--- config.mk ---
export PLATFORM = ihp-sg13g2
export DESIGN_NAME = fb_rect_writer_flat
export DESIGN_NICKNAME = d
export VERILOG_FILES = /design/src/rtl/fb_rect_writer_pkg.sv /design/src/rtl/fb_rect_writer_if.sv /design/src/rtl/fb_rect_writer_addr_gen.sv /design/src/rtl/fb_rect_writer.sv /design/src/flat_wrapper.sv
export SDC_FILE = /design/constraint.sdc
export NUM_CORES = 1
export LEC_CHECK = 0
export ABC_AREA = 1
export BUFFER_PORTS_ARGS = -buffer_cell sg13g2_buf_2
export CAP_MARGIN = 20
export CORE_ASPECT_RATIO = 1.4
export CORE_UTILIZATION = 60
export CTS_CLUSTER_DIAMETER = 40
export DETAILED_ROUTE_END_ITERATION = 8
export PLACE_DENSITY = 0.85
export RECOVER_POWER = 25
export SLEW_MARGIN = 25
export SYNTH_ARGS = -nofsm -noshare
export SYNTH_HDL_FRONTEND = slang
export SYNTH_SLANG_ARGS = --single-unit
--- constraint.sdc ---
create_clock -name clk -period 2.3 [get_ports clk]
set_clock_uncertainty 0.05 [all_clocks]
set_input_delay 0.115 -clock clk [delete_from_list [all_inputs] [get_ports clk]]
set_output_delay 0.115 -clock clk [all_outputs]
set_load 0.02 [all_outputs]
--- src/rtl/fb_rect_writer_pkg.sv ---
// Shared frame-buffer definitions: geometry, pixel/address widths, writer
// state encoding and the window descriptor used by writer and readers.
package fb_pkg;

  localparam int VBUF_W    = 320;
  localparam int VBUF_H    = 240;
  localparam int FB_PIX_W  = 3;
  localparam int FB_ADDR_W = 17;

  typedef enum logic [1:0] {
    FBW_IDLE   = 2'd0,
    FBW_ACTIVE = 2'd1,
    FBW_DONE   = 2'd2
  } fbw_state_t;

  // Window request as presented on start.
  typedef struct packed {
    logic [8:0] x0;
    logic [7:0] y0;
    logic [8:0] w;
    logic [7:0] h;
  } fbw_win_t;

  // Window is legal when non-empty and fully inside the frame.
  // 10-bit sums so x0+w / y0+h cannot overflow before the compare.
  function automatic logic fbw_win_ok(input fbw_win_t win, input int vw, input int vh);
    logic [9:0] x_end;
    logic [9:0] y_end;
    x_end = {1'b0, win.x0} + {1'b0, win.w};
    y_end = {2'b0, win.y0} + {2'b0, win.h};
    return (win.w != 9'd0) && (win.h != 8'd0) &&
           (x_end <= 10'(vw)) && (y_end <= 10'(vh));
  endfunction

endpackage

--- src/rtl/fb_rect_writer_if.sv ---
// Pixel stream handshake plus the single-port SRAM write bus.
// master = the writer, slave = stream source / SRAM side.
interface fb_rect_writer_if #(
  parameter int DATA_WIDTH = 3,
  parameter int ADDR_WIDTH = 17
);
  logic                  s_valid;
  logic [DATA_WIDTH-1:0] s_data;
  logic                  s_ready;
  logic                  sram_en;
  logic                  sram_we;
  logic [ADDR_WIDTH-1:0] sram_addr;
  logic [DATA_WIDTH-1:0] sram_data;

  modport master (
    input  s_valid, s_data,
    output s_ready, sram_en, sram_we, sram_addr, sram_data
  );

  modport slave (
    output s_valid, s_data,
    input  s_ready, sram_en, sram_we, sram_addr, sram_data
  );
endinterface

--- src/rtl/fb_rect_writer_addr_gen.sv ---
// Window address stepper: column/row counters and row_base/addr walk.
// The only multiply (y0*VBUF_W) is by a constant and happens once on load.
module fb_addr_gen
  import fb_pkg::*;
#(
  parameter int VBUF_W     = fb_pkg::VBUF_W,
  parameter int ADDR_WIDTH = fb_pkg::FB_ADDR_W
) (
  input  logic                  clk,
  input  logic                  reset_n,
  input  logic                  load,
  input  logic                  step,
  input  fbw_win_t              win,
  output logic [ADDR_WIDTH-1:0] addr,
  output logic                  last
);

  localparam logic [ADDR_WIDTH-1:0] ROW_STEP = ADDR_WIDTH'(VBUF_W);

  logic [8:0]            w_q;
  logic [7:0]            h_q;
  logic [8:0]            col;
  logic [7:0]            row;
  logic [ADDR_WIDTH-1:0] row_base;
  logic [ADDR_WIDTH-1:0] start_base;
  logic                  col_end;

  assign start_base = ADDR_WIDTH'(win.y0) * ROW_STEP + ADDR_WIDTH'(win.x0);
  assign col_end    = (col == w_q - 9'd1);
  assign last       = col_end && (row == h_q - 8'd1);

  // Load the window origin on accept, then advance one pixel per write,
  // jumping to the next row_base at the end of each row.
  always_ff @(posedge clk) begin
    if (!reset_n) begin
      w_q      <= '0;
      h_q      <= '0;
      col      <= '0;
      row      <= '0;
      row_base <= '0;
      addr     <= '0;
    end else if (load) begin
      w_q      <= win.w;
      h_q      <= win.h;
      col      <= '0;
      row      <= '0;
      row_base <= start_base;
      addr     <= start_base;
    end else if (step) begin
      if (col_end) begin
        col      <= '0;
        row      <= row + 8'd1;
        row_base <= row_base + ROW_STEP;
        addr     <= row_base + ROW_STEP;
      end else begin
        col  <= col + 9'd1;
        addr <= addr + 1'b1;
      end
    end
  end

endmodule

--- src/rtl/fb_rect_writer.sv ---
// Rectangular-window writer: streams pixels (valid/ready) or a fill colour
// into a window of the frame-buffer SRAM, then pulses done (or err when the
// window is rejected).
module fb_rect_writer
  import fb_pkg::*;
#(
  parameter int VBUF_W     = fb_pkg::VBUF_W,
  parameter int VBUF_H     = fb_pkg::VBUF_H,
  parameter int DATA_WIDTH = fb_pkg::FB_PIX_W,
  parameter int ADDR_WIDTH = fb_pkg::FB_ADDR_W
) (
  input  logic                  clk,
  input  logic                  reset_n,
  input  logic                  start,
  input  logic                  mode,
  input  logic [DATA_WIDTH-1:0] fill_color,
  input  logic [8:0]            x0,
  input  logic [7:0]            y0,
  input  logic [8:0]            win_w,
  input  logic [7:0]            win_h,
  fb_rect_writer_if.master      bus,
  output logic                  busy,
  output logic                  done,
  output logic                  err,
  output logic [16:0]           pix_count
);

  fbw_state_t            state;
  fbw_win_t              win_in;
  logic                  mode_q;
  logic [DATA_WIDTH-1:0] color_q;
  logic                  win_ok;
  logic                  accept;
  logic                  wr;
  logic                  last;
  logic [ADDR_WIDTH-1:0] addr;

  assign win_in = '{x0: x0, y0: y0, w: win_w, h: win_h};
  assign win_ok = fbw_win_ok(win_in, VBUF_W, VBUF_H);
  assign accept = (state == FBW_IDLE) && start && win_ok;
  // Fill writes every ACTIVE cycle; stream writes only on a valid pixel.
  assign wr     = (state == FBW_ACTIVE) && (mode_q || bus.s_valid);

  // Bus outputs are combinational so the write lands on the handshake edge;
  // address/data are held at zero when no write is issued.
  assign bus.s_ready   = (state == FBW_ACTIVE) && !mode_q;
  assign bus.sram_en   = busy;
  assign bus.sram_we   = wr;
  assign bus.sram_addr = wr ? addr : '0;
  assign bus.sram_data = !wr ? '0 : (mode_q ? color_q : bus.s_data);

  fb_addr_gen #(
    .VBUF_W     (VBUF_W),
    .ADDR_WIDTH (ADDR_WIDTH)
  ) u_addr_gen (
    .clk     (clk),
    .reset_n (reset_n),
    .load    (accept),
    .step    (wr),
    .win     (win_in),
    .addr    (addr),
    .last    (last)
  );

  // Job FSM: accept/reject in IDLE, count writes in ACTIVE, one-cycle DONE.
  always_ff @(posedge clk) begin
    if (!reset_n) begin
      state     <= FBW_IDLE;
      mode_q    <= 1'b0;
      color_q   <= '0;
      busy      <= 1'b0;
      done      <= 1'b0;
      err       <= 1'b0;
      pix_count <= '0;
    end else begin
      done <= 1'b0;
      err  <= 1'b0;
      case (state)
        FBW_IDLE: begin
          if (start) begin
            if (win_ok) begin
              mode_q    <= mode;
              color_q   <= fill_color;
              pix_count <= '0;
              busy      <= 1'b1;
              state     <= FBW_ACTIVE;
            end else begin
              err <= 1'b1;
            end
          end
        end
        FBW_ACTIVE: begin
          if (wr) begin
            pix_count <= pix_count + 17'd1;
            if (last) begin
              busy  <= 1'b0;
              done  <= 1'b1;
              state <= FBW_DONE;
            end
          end
        end
        FBW_DONE: state <= FBW_IDLE;
        default:  state <= FBW_IDLE;
      endcase
    end
  end

endmodule
--- src/flat_wrapper.sv ---
// flat-port wrapper written by rule: the top's interface ports become plain ports
module fb_rect_writer_flat import fb_pkg::*;
#(
  parameter int VBUF_W     = fb_pkg::VBUF_W,
  parameter int VBUF_H     = fb_pkg::VBUF_H,
  parameter int DATA_WIDTH = fb_pkg::FB_PIX_W,
  parameter int ADDR_WIDTH = fb_pkg::FB_ADDR_W
)
  (clk, reset_n, start, mode, fill_color, x0, y0, win_w, win_h, busy, done, err, pix_count, bus_s_valid, bus_s_data, bus_s_ready, bus_sram_en, bus_sram_we, bus_sram_addr, bus_sram_data);
  fb_rect_writer_if #(.DATA_WIDTH(DATA_WIDTH), .ADDR_WIDTH(ADDR_WIDTH)) bus_i ();
  input  logic clk;
  input  logic reset_n;
  input  logic start;
  input  logic mode;
  input  logic [DATA_WIDTH-1:0] fill_color;
  input  logic [8:0] x0;
  input  logic [7:0] y0;
  input  logic [8:0] win_w;
  input  logic [7:0] win_h;
  output logic busy;
  output logic done;
  output logic err;
  output logic [16:0] pix_count;
  input wire logic [$bits(bus_i.s_valid)-1:0] bus_s_valid;
  input wire logic [$bits(bus_i.s_data)-1:0] bus_s_data;
  output wire logic [$bits(bus_i.s_ready)-1:0] bus_s_ready;
  output wire logic [$bits(bus_i.sram_en)-1:0] bus_sram_en;
  output wire logic [$bits(bus_i.sram_we)-1:0] bus_sram_we;
  output wire logic [$bits(bus_i.sram_addr)-1:0] bus_sram_addr;
  output wire logic [$bits(bus_i.sram_data)-1:0] bus_sram_data;
  assign bus_i.s_valid = bus_s_valid;
  assign bus_i.s_data = bus_s_data;
  assign bus_s_ready = bus_i.s_ready;
  assign bus_sram_en = bus_i.sram_en;
  assign bus_sram_we = bus_i.sram_we;
  assign bus_sram_addr = bus_i.sram_addr;
  assign bus_sram_data = bus_i.sram_data;
  fb_rect_writer #(.VBUF_W(VBUF_W), .VBUF_H(VBUF_H), .DATA_WIDTH(DATA_WIDTH), .ADDR_WIDTH(ADDR_WIDTH)) u_core (.clk(clk), .reset_n(reset_n), .start(start), .mode(mode), .fill_color(fill_color), .x0(x0), .y0(y0), .win_w(win_w), .win_h(win_h), .bus(bus_i), .busy(busy), .done(done), .err(err), .pix_count(pix_count));
endmodule
# Word-level counts from Yosys, hierarchy flattened
# Index checks and enable logic that the tools add are counted.
# Widths: inputs -> output; s select.
[totals]
reg_bits = 94
in_bits = 45
output_inout_bits = 43
elab_cells = 85
[op_classes]
n_addsub = 10
mul = 1
magnitude_cmp = 2
n_eq_ne = 7
n_mux = 26
bitwise = 1
reduce_logical = 25
[op_table]
columns = ["operator", "n"]
rows = [
  ["$mux 17", 10],
  ["$add 17x1->17 const B", 2],
  ["$pmux 17 s2", 1],
  ["$add 17x9->17", 1],
  ["$add 17x9->17 const B", 1],
  ["$mul 8x3->11 const B", 1],
  ["$add 9x9->10", 1],
  ["$le 10x8->1 const B", 1],
  ["$le 10x9->1 const B", 1],
  ["$add 8x8->9", 1],
  ["$add 9x1->9 const B", 1],
  ["$eq 9x9->1", 1],
  ["$mux 9", 1],
  ["$reduce_and 3->1", 3],
  ["$reduce_bool 9->1", 1],
  ["$sub 9x1->9 const B", 1],
  ["$add 8x1->8 const B", 1],
  ["$eq 8x8->1", 1],
  ["$logic_and 1x1->1", 8],
  ["$mux 2", 4],
  ["$reduce_and 4->1", 2],
  ["$reduce_bool 8->1", 1],
  ["$sub 8x1->8 const B", 1],
  ["$mux 1", 6],
  ["other kinds (14)", 20],
]

# Longest topological paths before layout
# Gate-level depths: netlist of the first run.
[depth]
ltp_word = 7
ltp_mapped = 21
mapped_depth_nobuf = 19

# Hierarchy
# From an unflattened synthesis of the first run, not the netlist that was laid out.
[unflattened]
cells_unflattened = 946
area_unflattened_um2 = 12279.7
[modules_own_cells]
columns = ["module", "instances", "cells_each", "area_per_inst_um2", "seq_area_each_um2"]
rows = [
  ["fb_addr_gen", 1, 612, 8255.4, 3331.2],
  ["fb_rect_writer", 1, 334, 4024.3, 1273.7],
]

# Least setup slack after synthesis of the first run
# Ideal clock, no wire load.
[synth_timing]
path_kind = "flip-flop to flip-flop"
startpoint = "reg u_core.u_addr_gen.addr[0]"
endpoint = "reg u_core.u_addr_gen.addr[16]"
t_arrival_ps = 1657
required_ps = 2130
slack_ps = 473
stages_incl_launch_ff = 17
path_buffers = 0
synth_period_minus_slack_ps = 1827
path_cell_list = "dfrbpq_1 nand2_2 nor2_2 nand2_2 nor2_2 nand3_1 inv_2 nand3_1 nor2_2 nand3_1 nor3_2 nand3_1 xnor2_1 nand2_1 a21oi_1 nor2b_2 nor2_1"
[synth_via]
elab_chain_cells = 4
[synth_rtl]
columns = ["item", "line_no", "text"]
rows = [
  ["start: declaration", "fb_rect_writer_addr_gen.sv:14", "output logic [ADDR_WIDTH-1:0] addr,"],
  ["start signal: assignment", "fb_rect_writer_addr_gen.sv:48", "addr <= start_base;"],
  ["start signal: assignment", "fb_rect_writer_addr_gen.sv:54", "addr <= row_base + ROW_STEP;"],
  ["start signal: assignment", "fb_rect_writer_addr_gen.sv:57", "addr <= addr + 1'b1;"],
  ["$add 17x1->17", "fb_rect_writer_addr_gen.sv:57", ""],
  ["$mux 17", "fb_rect_writer_addr_gen.sv:50", "if (col_end) begin"],
  ["$mux 17", "fb_rect_writer_addr_gen.sv:49", "end else if (step) begin"],
  ["$mux 17", "fb_rect_writer_addr_gen.sv:42", "end else if (load) begin"],
]
# Every way passes these cells. The select of a mux whose other input is x is not followed.
# A chain may end at the register's enable or synchronous reset.

# Final worst setup path of the first run
[layout_timing]
startpoint = "in x0[1]"
endpoint = "reg u_core.u_addr_gen.row_base[7]"
[layout_via]
elab_chain_cells = 7
[layout_rtl]
columns = ["item", "line_no", "text"]
rows = [
  ["start: declaration", "flat_wrapper.sv:16", "input logic [8:0] x0;"],
  ["$add 9x9->10", "fb_rect_writer_pkg.sv:29", "x_end = {1'b0, win.x0} + {1'b0, win.w};"],
  ["$le 10x9->1", "fb_rect_writer_pkg.sv:32", "(x_end <= 10'(vw)) && (y_end <= 10'(vh));"],
  ["$logic_and 1x1->1", "fb_rect_writer_pkg.sv:31", "return (win.w != 9'd0) && (win.h != 8'd0) &&"],
  ["$logic_and 1x1->1", "fb_rect_writer_pkg.sv:32", ""],
  ["$logic_and 1x1->1", "fb_rect_writer.sv:40", "assign accept = (state == FBW_IDLE) && start && win_ok;"],
  ["$reduce_bool 2->1 (no source line)", "-", ""],
  ["$reduce_and 2->1 (no source line)", "-", ""],
  ["end signal: assignment", "fb_rect_writer_addr_gen.sv:47", "row_base <= start_base;"],
  ["end signal: assignment", "fb_rect_writer_addr_gen.sv:53", "row_base <= row_base + ROW_STEP;"],
  ["end: declaration", "fb_rect_writer_addr_gen.sv:24", "logic [ADDR_WIDTH-1:0] row_base;"],
]
# Several ways; a longest one is shown, not always the timed one.

==> summary.txt, run 1 <==
Setup path
  • Critical path data arrival time: 2.27 ns
  • WP data required: 2.43 ns
  • Crit path launch type: input pin
  • CP Class: in -> reg
  • Crit-path max FO: 8
  • Critical Path End Type: flop

Outcome
  • Outcome: complete, but fails checks
  • Failing checks: fanout limit

Detailed routing
  • Drt drc: 0
  • Total Routed Length: 24.7 mm
  • Vias per cell: 5.45
  • Antenna Violating Nets Remaining: 0
  • First drt pass iteration count: 5
  • WL/cell: 20.0 um
  • DRT iter0 DRCs: 356
  • Via count: 6753

Logic synthesis
  • Gate Count Post-Synth: 1004
  • Seq cells post-synth: 94
  • Synthesized area per cell: 12.6 sq um
  • Sequential area share after synthesis: 36.5%
  • Post-Synthesis Cell Area: 12600 sq um
  • Yosys warns: 1
  • Netlist cell types: 32
  • Synth Flop Type: dfrbpq_1

Global route
  • Gr ovfl total: 0
  • Largest net degree at the start of global routing: 17
  • First-pass GRT wire length: 38.6 mm
  • Total Routing Usage GR: 10.2%
  • Number of global-route vias before repair: 6388
  • Antenna violations before repair: 0

Worst hold path
  • Tightest Hold Check Type: in -> reg

Timing
  • Achievable Freq: 468 MHz
  • Max transition margin: 83.7%
  • Part of the cycle the worst path needs: 93.0%
  • Final setup viols: 0
  • Worst-margin pin slew: 0.407 ns
  • Max-slew violations: 0
  • Setup TNS: 0 ns
  • Hold Violations, Final: 0
  • Final Critical Period: 2.14 ns
  • Pins over their fanout limit: 1

Final layout
  • Share of cells above drive strength 1: 9.44%
  • Post-Route Utilization: 72.9%
  • ANT cells: 0
  • Fill cell count: 1027
  • Layout Nets: 1285
  • P&R area growth vs syn: 19.8%

Clock network
  • CTS sink cnt: 94
  • Cts bufs inserted: 17
  • CTS tree: done
  • Clock transition at path regs: 0.03 ns
  • Max Buffers Root-to-Sink: 2
  • Skew-Pair Late Insertion Delay: 0.30 ns
  • CTS root buffer: buf_8
  • CTS H-Tree Depth: 4

Die
  • Initial core utilization: 60.9%
  • # IOs: 88
  • DIE HEIGHT: 207 um
  • Total core area: 20700 sq um
  • Tapcells: 0
  • Horiz. Die Dim: 158 um
  • Cell row count: 45
  • DIE AREA: 32600 sq um

Power
  • Power Total: 4170 uW
  • LEAKAGE: 0.433 uW
  • Worst IR Drop VDD: 7.54 mV
  • Pwr/cell area: 276 nW/um^2

Placement
  • GPL Wtd Cong: 0.502
  • Port buffer count: 87
  • Post-DP HPWL: 19.6 mm

Job
  • MaxCap Viol Count: 0
synth_stat cells, types with 22 or more instances:
cell type  count  area [sq um]
nand2_1      189          1370
nor2_1       117           849
inv_1        107           582
dfrbpq_1      94          4600
nand3_1       82           744
a21oi_1       78           708
xnor2_1       62           900
o21ai_1       61           553
nor2b_1       31           281
nand2b_1      27           245
xor2_1        26           377
nor3_1        22           200
where the power goes:
group	switching, uW	total (uW)	internal [uW]
Clock	485	1530	1040
Combinational	223	384	160
Sequential	9.46	2250	2240
worst paths after layout:
kind | start | endpoint | slack, ns | depth (start not counted)
max | x0[1] | u_core.u_addr_gen.row_base[7]$_SDFFE_PN0P_ | 0.16 | 22
min | x0[5] | u_core.u_addr_gen.row_base[5]$_SDFFE_PN0P_ | 0.01 | 3
max reg2reg | u_core.u_addr_gen.w_q[0]$_SDFFE_PN0P_ | u_core.u_addr_gen.row[4]$_SDFFE_PP0P_ | 0.22 | 15
min reg2reg | u_core.u_addr_gen.h_q[7]$_SDFFE_PN0P_ | u_core.u_addr_gen.h_q[7]$_SDFFE_PN0P_ | 0.25 | 2
cell type report:
type	count	area, sq um	share of cell area [%]
Clock buffer	17	749	4.96
Clock inverter	2	10.9	0.0720
Inverter	111	611	4.04
Multi-Input combinational cell	750	6880	45.5
Sequential cell	94	4600	30.5
Tie cell	94	682	4.51
Timing Repair Buffer	172	1580	10.5
state kept, by name, summed over array words and instances, names as in the netlist:
signal,count
u_core.u_addr_gen.row,8
u_core.u_addr_gen.col,9
u_core.done,1
u_core.u_addr_gen.h_q,8
u_core.color_q,3
u_core.err,1
u_core.state,2
u_core.u_addr_gen.addr,17
u_core.pix_count,17
u_core.u_addr_gen.row_base,17
u_core.mode_q,1
u_core.bus.sram_en,1
u_core.u_addr_gen.w_q,9
critical path, cell delays in order:
cell	delay, ns
dlygate4sd3_1	0.38
buf_2	0.10
nor2_1	0.09
o21ai_1	0.11
nand2_1	0.05
nand2_1	0.08
nand2_1	0.07
nand2_1	0.08
nand2_1	0.04
nand2_1	0.07
o21ai_1	0.05
nand2_1	0.06
nand2_1	0.06
nor2b_2	0.14
nand4_1	0.16
buf_4	0.15
buf_4	0.11
buf_2	0.11
nand2_1	0.05
nand2_1	0.06
nor2b_1	0.08
nor2_1	0.05
cell usage in the layout (no fill, tap or decap):
cell type      netlist  layout
and2_1               6       6
nand2_2              9      10
nor2b_2              3       4
o21ai_1             61      61
buf_2               14      66
buf_1               21      82
nor2b_1             31      30
or4_2                1       1
nor3_2               3       3
inv_1              107     109
nand2b_1            27      27
xor2_1              26      26
a21oi_1             78      78
nand3_1             82      82
a22oi_1              2       2
a21oi_2              1       1
nand4_1              5       5
inv_2                4       4
nor2_1             117     116
nand2_1            189     188
nor2_2               7       8
dlygate4sd3_1        0      21
a221oi_1             2       2
or2_1                2       2
buf_16               0      16
xnor2_1             62      62
nor4_1               5       5
tiehi                1      94
nand3b_1             7       7
dfrbpq_1            94      94
a21o_1               2       2
buf_4                6       3
nor3_1              22      22
buf_8                7       1
metal layers:
metal	global-route usage [%]	routed length, um
Metal2	27.3	13700
Metal3	14.7	9740
Metal5	0	0
Metal4	0.150	1310
metrics by stage:
step,std cells,hold WS (ns),area (sq um),setup WS (ns)
after global routing,1240,0.00667,15100,-0.00929
after CTS,1235,0.00130,15100,0.0912
final,1240,0.0107,15100,0.162
after detailed placement,1198,0.229,14000,0.170
after global placement,1198,0.227,14000,0.254
after floorplan,1097,0.151,13300,0.473
cells by family (layout without fill, tap and decap cells):
| group | count (synthesis) | after routing | share of synthesized area [%] |
|---|---|---|---|
| xor+xnor | 88 | 88 | 10.1 |
| compound gates | 146 | 146 | 10.7 |
| other cells | 1 | 94 | 0.0575 |
| flops | 94 | 94 | 36.5 |
| buf+inv | 159 | 302 | 9.06 |
| simple gates | 516 | 516 | 33.6 |
what timing repair did:
| item | CTS | global route |
|---|---|---|
| resized for setup | 0 | 11 |
| hold buffers | 18 | 3 |
| endpoints found under the hold margin | 23 | 3 |
| setup buffers | 0 | 2 |
| endpoints found under the setup margin | 0 | 38 |
Note: power is estimated with default switching activity, not from simulation.
==> inputs of run 2 (changes only) <==
--- a/config.mk
+++ b/config.mk
@@ -8,7 +8,6 @@
 export ABC_AREA = 1
 export BUFFER_PORTS_ARGS = -buffer_cell sg13g2_buf_2
 export CAP_MARGIN = 20
-export CORE_ASPECT_RATIO = 1.4
 export CORE_UTILIZATION = 60
 export CTS_CLUSTER_DIAMETER = 40
 export DETAILED_ROUTE_END_ITERATION = 8
==> summary.txt, run 2 (synthesized netlist as in run 1, its figures left out) <==
Setup path
  • Critical Path Source: u_core.u_addr_gen.addr[0]$_SDFFE_PN0P_
  • Crit path launch type: flop
  • Critical path data arrival time: 2.26 ns (about the same)
  • WP buf/inv: 1 (-4)
  • RR Startpoint: u_core.u_addr_gen.addr[0]$_SDFFE_PN0P_
  • WP data required: 2.44 ns (about the same)
  • Cell mode on critical path: nand3_1
  • CP max-delay cell: dfrbpq_1
  • CP peak stage delay: 0.24 ns (-0.14 ns)
  • CP delay by family, top: simple AND/OR/NAND/NOR gates
  • Crit-path max FO: 5 (-3)
  • CP Class: reg -> reg
  • Critical Path End Type: flop
  • Crit-path cells: nand2_2 > nor2_2 > nand2_2 > nor2_2 > nand3_1 > inv_2 > nand3_1 > nor2_2 > nand3_1 > nor3_2 > nand3_1 > xnor2_1 > nand2_1 > a21oi_1 > nor2b_2 > nor2_1

Global route
  • Number of global-route vias before repair: 6707 (+5.0%)
  • Gr ovfl total: 0 (unchanged)
  • First-pass GRT wire length: 41.7 mm (+7.8%)
  • Largest net degree at the start of global routing: 17 (unchanged)
  • Total Routing Usage GR: 10.8% (+0.54 points)
  • Antenna violations before repair: 0 (unchanged)

Timing
  • Max transition margin: 86.6% (+2.9 points)
  • Worst-margin pin slew: 0.336 ns (-0.0717 ns)
  • Max-slew violations: 0 (unchanged)
  • RSZ-0062 raised after global routing: yes
  • Setup TNS: 0 ns (unchanged)
  • Final setup viols: 0 (unchanged)
  • Hold Violations, Final: 0 (unchanged)
  • Part of the cycle the worst path needs: 92.3% (-0.69 points)
  • Achievable Freq: 471 MHz (+0.74%)
  • Final Critical Period: 2.12 ns (-0.0158 ns)
  • Pins over their fanout limit: 1 (unchanged)

Clock network
  • CTS tree: done
  • CTS root buffer: buf_8
  • CTS H-Tree Depth: 4 (unchanged)
  • Cts bufs inserted: 17 (unchanged)
  • CTS sink cnt: 94 (unchanged)
  • Clock transition at path regs: 0.03 ns (about the same)
  • Max Buffers Root-to-Sink: 2 (unchanged)
  • Skew-Pair Late Insertion Delay: 0.30 ns (about the same)

Power
  • Net Sw Frac: 17.9% (+0.64 points)
  • Pwr/cell area: 277 nW/um^2 (+0.69%)
  • Worst IR Drop VDD: 4.60 mV (-39%)
  • Pint: 3450 uW (about the same)
  • Clk pwr share: 37.0% (+0.3 points)
  • Power share of the sequential group: 53.7% (-0.4 points)
  • LEAKAGE: 0.432 uW (-0.17%)
  • Part of the power in combinational logic: 9.4% (+0.2 points)
  • Sw Pwr: 751 uW (+4.5%)

Final layout
  • Top flop regs: u_core.pix_count: 17 flops, u_core.u_addr_gen.addr: 17 flops, u_core.u_addr_gen.row_base: 17 flops
  • ANT cells: 0 (unchanged)
  • Most common cell after layout, fill and taps aside: nand2_1
  • P&R area growth vs syn: 19.9% (about the same)
  • Share of cells above drive strength 1: 9.65% (+0.22 points)
  • Fill cell count: 1026 (-0.097%)
  • Commonest non-fill, non-tap cells in the layout: nand2_1 (188), nor2_1 (117), inv_1 (108)
  • Fin area: 15100 sq um (about the same)
  • Layout Nets: 1288 (+0.23%)

Die
  • Initial core utilization: 60.8% (about the same)
  • Horiz. Die Dim: 180 um (+14%)
  • Tapcells: 0 (unchanged)
  • DIE AREA: 32400 sq um (-0.44%)
  • # IOs: 88 (unchanged)
  • Cell row count: 38 (-16%)
  • Total core area: 20800 sq um (about the same)
  • DIE HEIGHT: 180 um (-13%)

Detailed routing
  • Metal4 Wirelength: 1.04 mm (-20%)
  • Drt drc: 0 (unchanged)
  • Via count: 6809 (+0.83%)
  • Vias per cell: 5.48 (+0.59%)
  • First drt pass iteration count: 5 (unchanged)
  • Metal3 WL post-DR: 11.2 mm (+14%)
  • DRT iter0 DRCs: 311 (-13%)
  • Total Routed Length: 25.8 mm (+4.2%)
  • Post-route Metal2 wirelength: 13.6 mm (-0.74%)
  • WL/cell: 20.7 um (+4.0%)
  • Antenna Violating Nets Remaining: 0 (unchanged)

Placement
  • DP Area: 14000 sq um (about the same)
  • Post-DP HPWL: 20.4 mm (+4.0%)
  • GPL Wtd Cong: 0.527 (+4.9%)
  • Port buffer count: 87 (unchanged)

Worst hold path
  • Tightest Hold Check Type: in -> reg
  • Hold_sp: win_w[4]

Outcome
  • Failing checks: fanout limit
  • Outcome: complete, but fails checks

Job
  • MaxCap Viol Count: 0 (unchanged)
run 2: layer usage:
metal	GRT usage (%)	share of wire (%)	vias up
Metal1	-	-	3648
Metal2	27.8	53	2982
Metal3	16.4	43	175
Metal4	0.110	4.0	4
Metal5	0	0.027	-
run 2: power groups by stage:
stage          Combinational [uW]  Sequential (uW)  Clock (uW)
6_report                      393             2250        1550
5_1_grt                       437             2250        1630
4_1_cts                       383             2250        1570
3_5_place_dp                  360             2270           0
3_3_place_gp                  351             2270           0
2_1_floorplan                 269             2270           0
run 2: worst paths after layout:
path	end	slack, ns	cells past startpoint
max reg2reg	u_core.u_addr_gen.addr[16]$_SDFFE_PN0P_	0.18	16
min reg2reg	u_core.color_q[2]$_SDFFE_PN0P_	0.24	2
min	u_core.u_addr_gen.w_q[4]$_SDFFE_PN0P_	0.01	3
max	u_core.u_addr_gen.addr[16]$_SDFFE_PN0P_	0.18	16
run 2: per-stage QoR:
stage	setup WS, ns	hold WS [ns]	power [uW]	util, %	std cells
after floorplan	0.473	0.151	2540	-	1097
after global placement	0.218	0.228	2620	67.6	1199
after detailed placement	0.0981	0.228	2630	67.6	1199
after CTS	0.0214	0.000940	4210	72.7	1236
after global routing	-0.00894	0.0224	4320	72.9	1243
final	0.177	0.00995	4200	72.9	1243
run 2: worst reg2reg max path, delay by kind of cell (launching register included):
family / cells / stage delay (ns)
AND/OR/NAND/NOR: 13 / 1.47
XOR/XNOR: 1 / 0.12
flip-flops: 1 / 0.24
AO/OA/AOI/OAI: 1 / 0.10
buffers and inverters: 1 / 0.04
run 2: final cells by class:
cell class | count | area, sq um | area share, %
tie cells | 94 | 682 | 4.51
inverters | 111 | 613 | 4.05
repair buffers | 175 | 1600 | 10.6
clock inverters | 2 | 10.9 | 0.0720
clock buffers | 17 | 749 | 4.95
flip-flops and latches | 94 | 4600 | 30.4
multi-input cells | 750 | 6870 | 45.4
run 2: what timing repair did:
item                       4_1_cts  5_1_grt
hold endpoints to repair        23        0
gates resized for setup          0       10
setup endpoints to repair        0       66
hold buffers                    18        0
setup buffers                    0        7
==> inputs of run 3 (changes only) <==
--- a/config.mk
+++ b/config.mk
@@ -5,14 +5,15 @@
 export SDC_FILE = /design/constraint.sdc
 export NUM_CORES = 1
 export LEC_CHECK = 0
-export ABC_AREA = 1
+export ABC_AREA = 0
 export BUFFER_PORTS_ARGS = -buffer_cell sg13g2_buf_2
 export CAP_MARGIN = 20
-export CORE_UTILIZATION = 60
+export CORE_UTILIZATION = 61
 export CTS_CLUSTER_DIAMETER = 40
 export DETAILED_ROUTE_END_ITERATION = 8
 export PLACE_DENSITY = 0.85
 export RECOVER_POWER = 25
+export SETUP_SLACK_MARGIN = 0.5
 export SLEW_MARGIN = 25
 export SYNTH_ARGS = -nofsm -noshare
 export SYNTH_HDL_FRONTEND = slang
==> constraint.sdc (replaced) <==
create_clock -name clk -period 2.05 [get_ports clk]
set_clock_uncertainty 0.05 [all_clocks]
set_input_delay 0.1025 -clock clk [delete_from_list [all_inputs] [get_ports clk]]
set_output_delay 0.1025 -clock clk [all_outputs]
set_load 0.02 [all_outputs]
==> summary.txt, run 3 <==
Final layout
  • Layout Nets: 1393 (+8.2%)
  • Share of cells above drive strength 1: 16.0% (+6.4 points)
  • Fin area: 18400 sq um (+22%)
  • ANT cells: 0 (unchanged)
  • Most common cell after layout, fill and taps aside: buf_1
  • Final std cells w/o fill: 1348 (+8.4%)
  • Commonest non-fill, non-tap cells in the layout: buf_1 (145), o21ai_1 (105), tiehi (94)
  • P&R area growth vs syn: 27.8%
  • Top flop regs: u_core.pix_count: 17 flops, u_core.u_addr_gen.addr: 17 flops, u_core.u_addr_gen.row_base: 17 flops

Logic synthesis
  • Top post-synthesis cells by count: o21ai_1 (105), nor2_1 (95), dfrbpq_1 (94), nand2_1 (86), buf_1 (69)
  • Synth Flop Type: dfrbpq_1
  • Gate Count Post-Synth: 1050 (+4.6%)
  • Yosys warns: 1 (unchanged)
  • Netlist cell types: 36 (+13%)
  • Most common cell in the netlist: o21ai_1
  • Top post-synthesis cells by area: dfrbpq_1 (32%), o21ai_1 (6.6%), nor2_1 (4.8%)
  • Seq cells post-synth: 94 (unchanged)
  • Top cell type's share of synthesized area: 31.9% (-4.5 points)
  • Post-Synthesis Cell Area: 14400 sq um (+14%)
  • Synthesized area per cell: 13.7 sq um (+9.2%)
  • Synth area leader: dfrbpq_1
  • Sequential area share after synthesis: 31.9% (-4.5 points)

Detailed routing
  • WL/cell: 31.0 um (+49%)
  • Vias per cell: 7.25 (+32%)
  • First drt pass iteration count: 4 (-1)
  • Via count: 9770 (+43%)
  • DRT iter0 DRCs: 1045 (+240%)
  • Antenna Violating Nets Remaining: 0 (unchanged)
  • Total Routed Length: 41.8 mm (+62%)
  • Drt drc: 0 (unchanged)

Power
  • Pwr/cell area: 276 nW/um^2 (-0.69%)
  • LEAKAGE: 0.467 uW (+8.1%)
  • Worst IR Drop VDD: 6.16 mV (+34%)

Setup path
  • Critical Path End Type: flop
  • WP data required: 2.17 ns (-0.27 ns)
  • Crit path launch type: input pin
  • Critical path data arrival time: 2.23 ns (-0.03 ns)
  • Crit-path max FO: 8 (+3)
  • CP Class: in -> reg

Global route
  • Antenna violations before repair: 0 (unchanged)
  • Number of global-route vias before repair: 7997 (+19%)
  • Largest net degree at the start of global routing: 17 (unchanged)
  • Gr ovfl total: 0 (unchanged)
  • Total Routing Usage GR: 12.1% (+1.3 points)
  • First-pass GRT wire length: 51.4 mm (+23%)

Die
  • Total core area: 23200 sq um (+12%)
  • Cell row count: 40 (+5.3%)
  • Horiz. Die Dim: 189 um (+4.8%)
  • # IOs: 88 (unchanged)
  • Initial core utilization: 62.3% (+1.5 points)
  • DIE AREA: 35600 sq um (+9.9%)
  • DIE HEIGHT: 189 um (+4.8%)
  • Tapcells: 0 (unchanged)

Timing
  • Final Critical Period: 2.10 ns
  • Hold Violations, Final: 0 (unchanged)
  • Worst-margin pin slew: 0.342 ns (+0.00651 ns)
  • Final setup viols: 8 (+8)
  • Pins over their fanout limit: 1 (unchanged)
  • RSZ-0062 raised after global routing: yes
  • Achievable Freq: 476 MHz
  • Part of the cycle the worst path needs: 102%
  • Max transition margin: 86.3% (-0.26 points)
  • Final WS setup: -0.0508 ns (-0.228 ns)
  • Max-slew violations: 0 (unchanged)

Placement
  • Placed insts: 1230 (+2.6%)
  • Port buffer count: 87 (unchanged)
  • Post-DP HPWL: 23.2 mm (+14%)
  • DP Area: 15400 sq um (+10%)
  • GPL Wtd Cong: 0.527 (about the same)

Outcome
  • Outcome: complete, but fails checks
  • Failing checks: fanout limit, setup timing

Clock network
  • CTS sink cnt: 94 (unchanged)
  • Max Buffers Root-to-Sink: 2 (unchanged)
  • Clock transition at path regs: 0.03 ns (about the same)
  • CTS H-Tree Depth: 4 (unchanged)
  • CTS tree: done
  • Cts bufs inserted: 17 (unchanged)
  • CTS root buffer: buf_8
  • Skew-Pair Late Insertion Delay: 0.31 ns (about the same)

Job
  • MaxCap Viol Count: 0 (unchanged)

Worst hold path
  • Tightest Hold Check Type: in -> reg
==> run 3: changes by cell type after synthesis, sizes merged, moves of 34 or more <==
cell and change:
o21ai +44, inv -76, nand3 -34, nand2 -111, buf +65, nand4 +35
and2 +43
==> run 3: layout make-up <==
cell class / count / area [sq um]
fillers: 828 / 4720
flip-flops and latches: 94 / 4620
inverters: 35 / 203
clock inverters: 2 / 10.9
clock buffers: 17 / 749
repair buffers: 299 / 3720
tie cells: 94 / 682
multi-input cells: 807 / 8440
==> run 3: per-stage QoR <==
step | worst slack [ns] | power, uW | hold WS, ns | TNS [ns] | util, %
after floorplan | 0.363 | 3060 | 0.153 | 0 | -
after global placement | 0.0967 | 3140 | 0.233 | 0 | 66.7
after detailed placement | 0.0276 | 3150 | 0.243 | 0 | 66.7
after CTS | 0.287 | 4920 | 0.0130 | 0 | 73.6
after global routing | -0.0977 | 5210 | 0.0777 | -0.399 | 79.6
final | -0.0508 | 5080 | 0.0485 | -0.125 | 79.6
==> run 3: routing by layer <==
layer	wire length, um	share of wire, %	global-route usage, %
Metal2	19800	47	32.9
Metal3	15300	37	16.4
Metal4	6650	16	0.889
Metal5	50	0.12	0
==> run 3: critical path: stages <==
cell and delay (ns):
buf_16 0.06, a22oi_1 0.15, o21ai_1 0.24, buf_1 0.13, nor3_1 0.17, nor2b_1 0.07, a21o_1 0.13, a221oi_1 0.20
buf_1 0.19, and2_1 0.15, buf_1 0.21, buf_16 0.14, buf_1 0.17, o21ai_1 0.12
==> run 3: where the power goes <==
group | internal [uW] | switching [uW] | total, uW
clock | 1170 | 582 | 1750
combinational | 312 | 399 | 712
sequential | 2560 | 51.0 | 2610
==> run 3: timing repair <==
action,in CTS,in global routing
pin swaps,24,48
setup buffers,26,49
endpoints found under the setup margin,99,114
endpoints found under the hold margin,25,6
gates resized for setup,61,123
hold buffers,20,4
==> run 3: kinds of logic (layout without fill, tap and decap cells) <==
group / Yosys count / in the layout / share of synthesized area (%)
AND/OR/NAND/NOR: 482 / 482 / 30.2
AO/OA/AOI/OAI: 236 / 236 / 16.7
buffers and inverters: 148 / 353 / 11.5
flip-flops: 94 / 94 / 31.9
XOR/XNOR: 62 / 62 / 6.24
multiplexers: 27 / 27 / 3.40
other: 1 / 94 / 0.0503
==> run 3: path summary, 6_finish.rpt <==
| kind | slack, ns | endpoint | from | cells past startpoint |
|---|---|---|---|---|
| max reg2reg | 0.08 | u_core.u_addr_gen.addr[11]$_SDFFE_PN0P_ | u_core.u_addr_gen.w_q[2]$_SDFFE_PN0P_ | 14 |
| min | 0.05 | u_core.u_addr_gen.h_q[0]$_SDFFE_PN0P_ | win_h[0] | 3 |
| min reg2reg | 0.27 | u_core.u_addr_gen.w_q[0]$_SDFFE_PN0P_ | u_core.u_addr_gen.w_q[0]$_SDFFE_PN0P_ | 2 |
| max | -0.05 | u_core.pix_count[6]$_SDFFE_PN0P_ | win_w[1] | 14 |
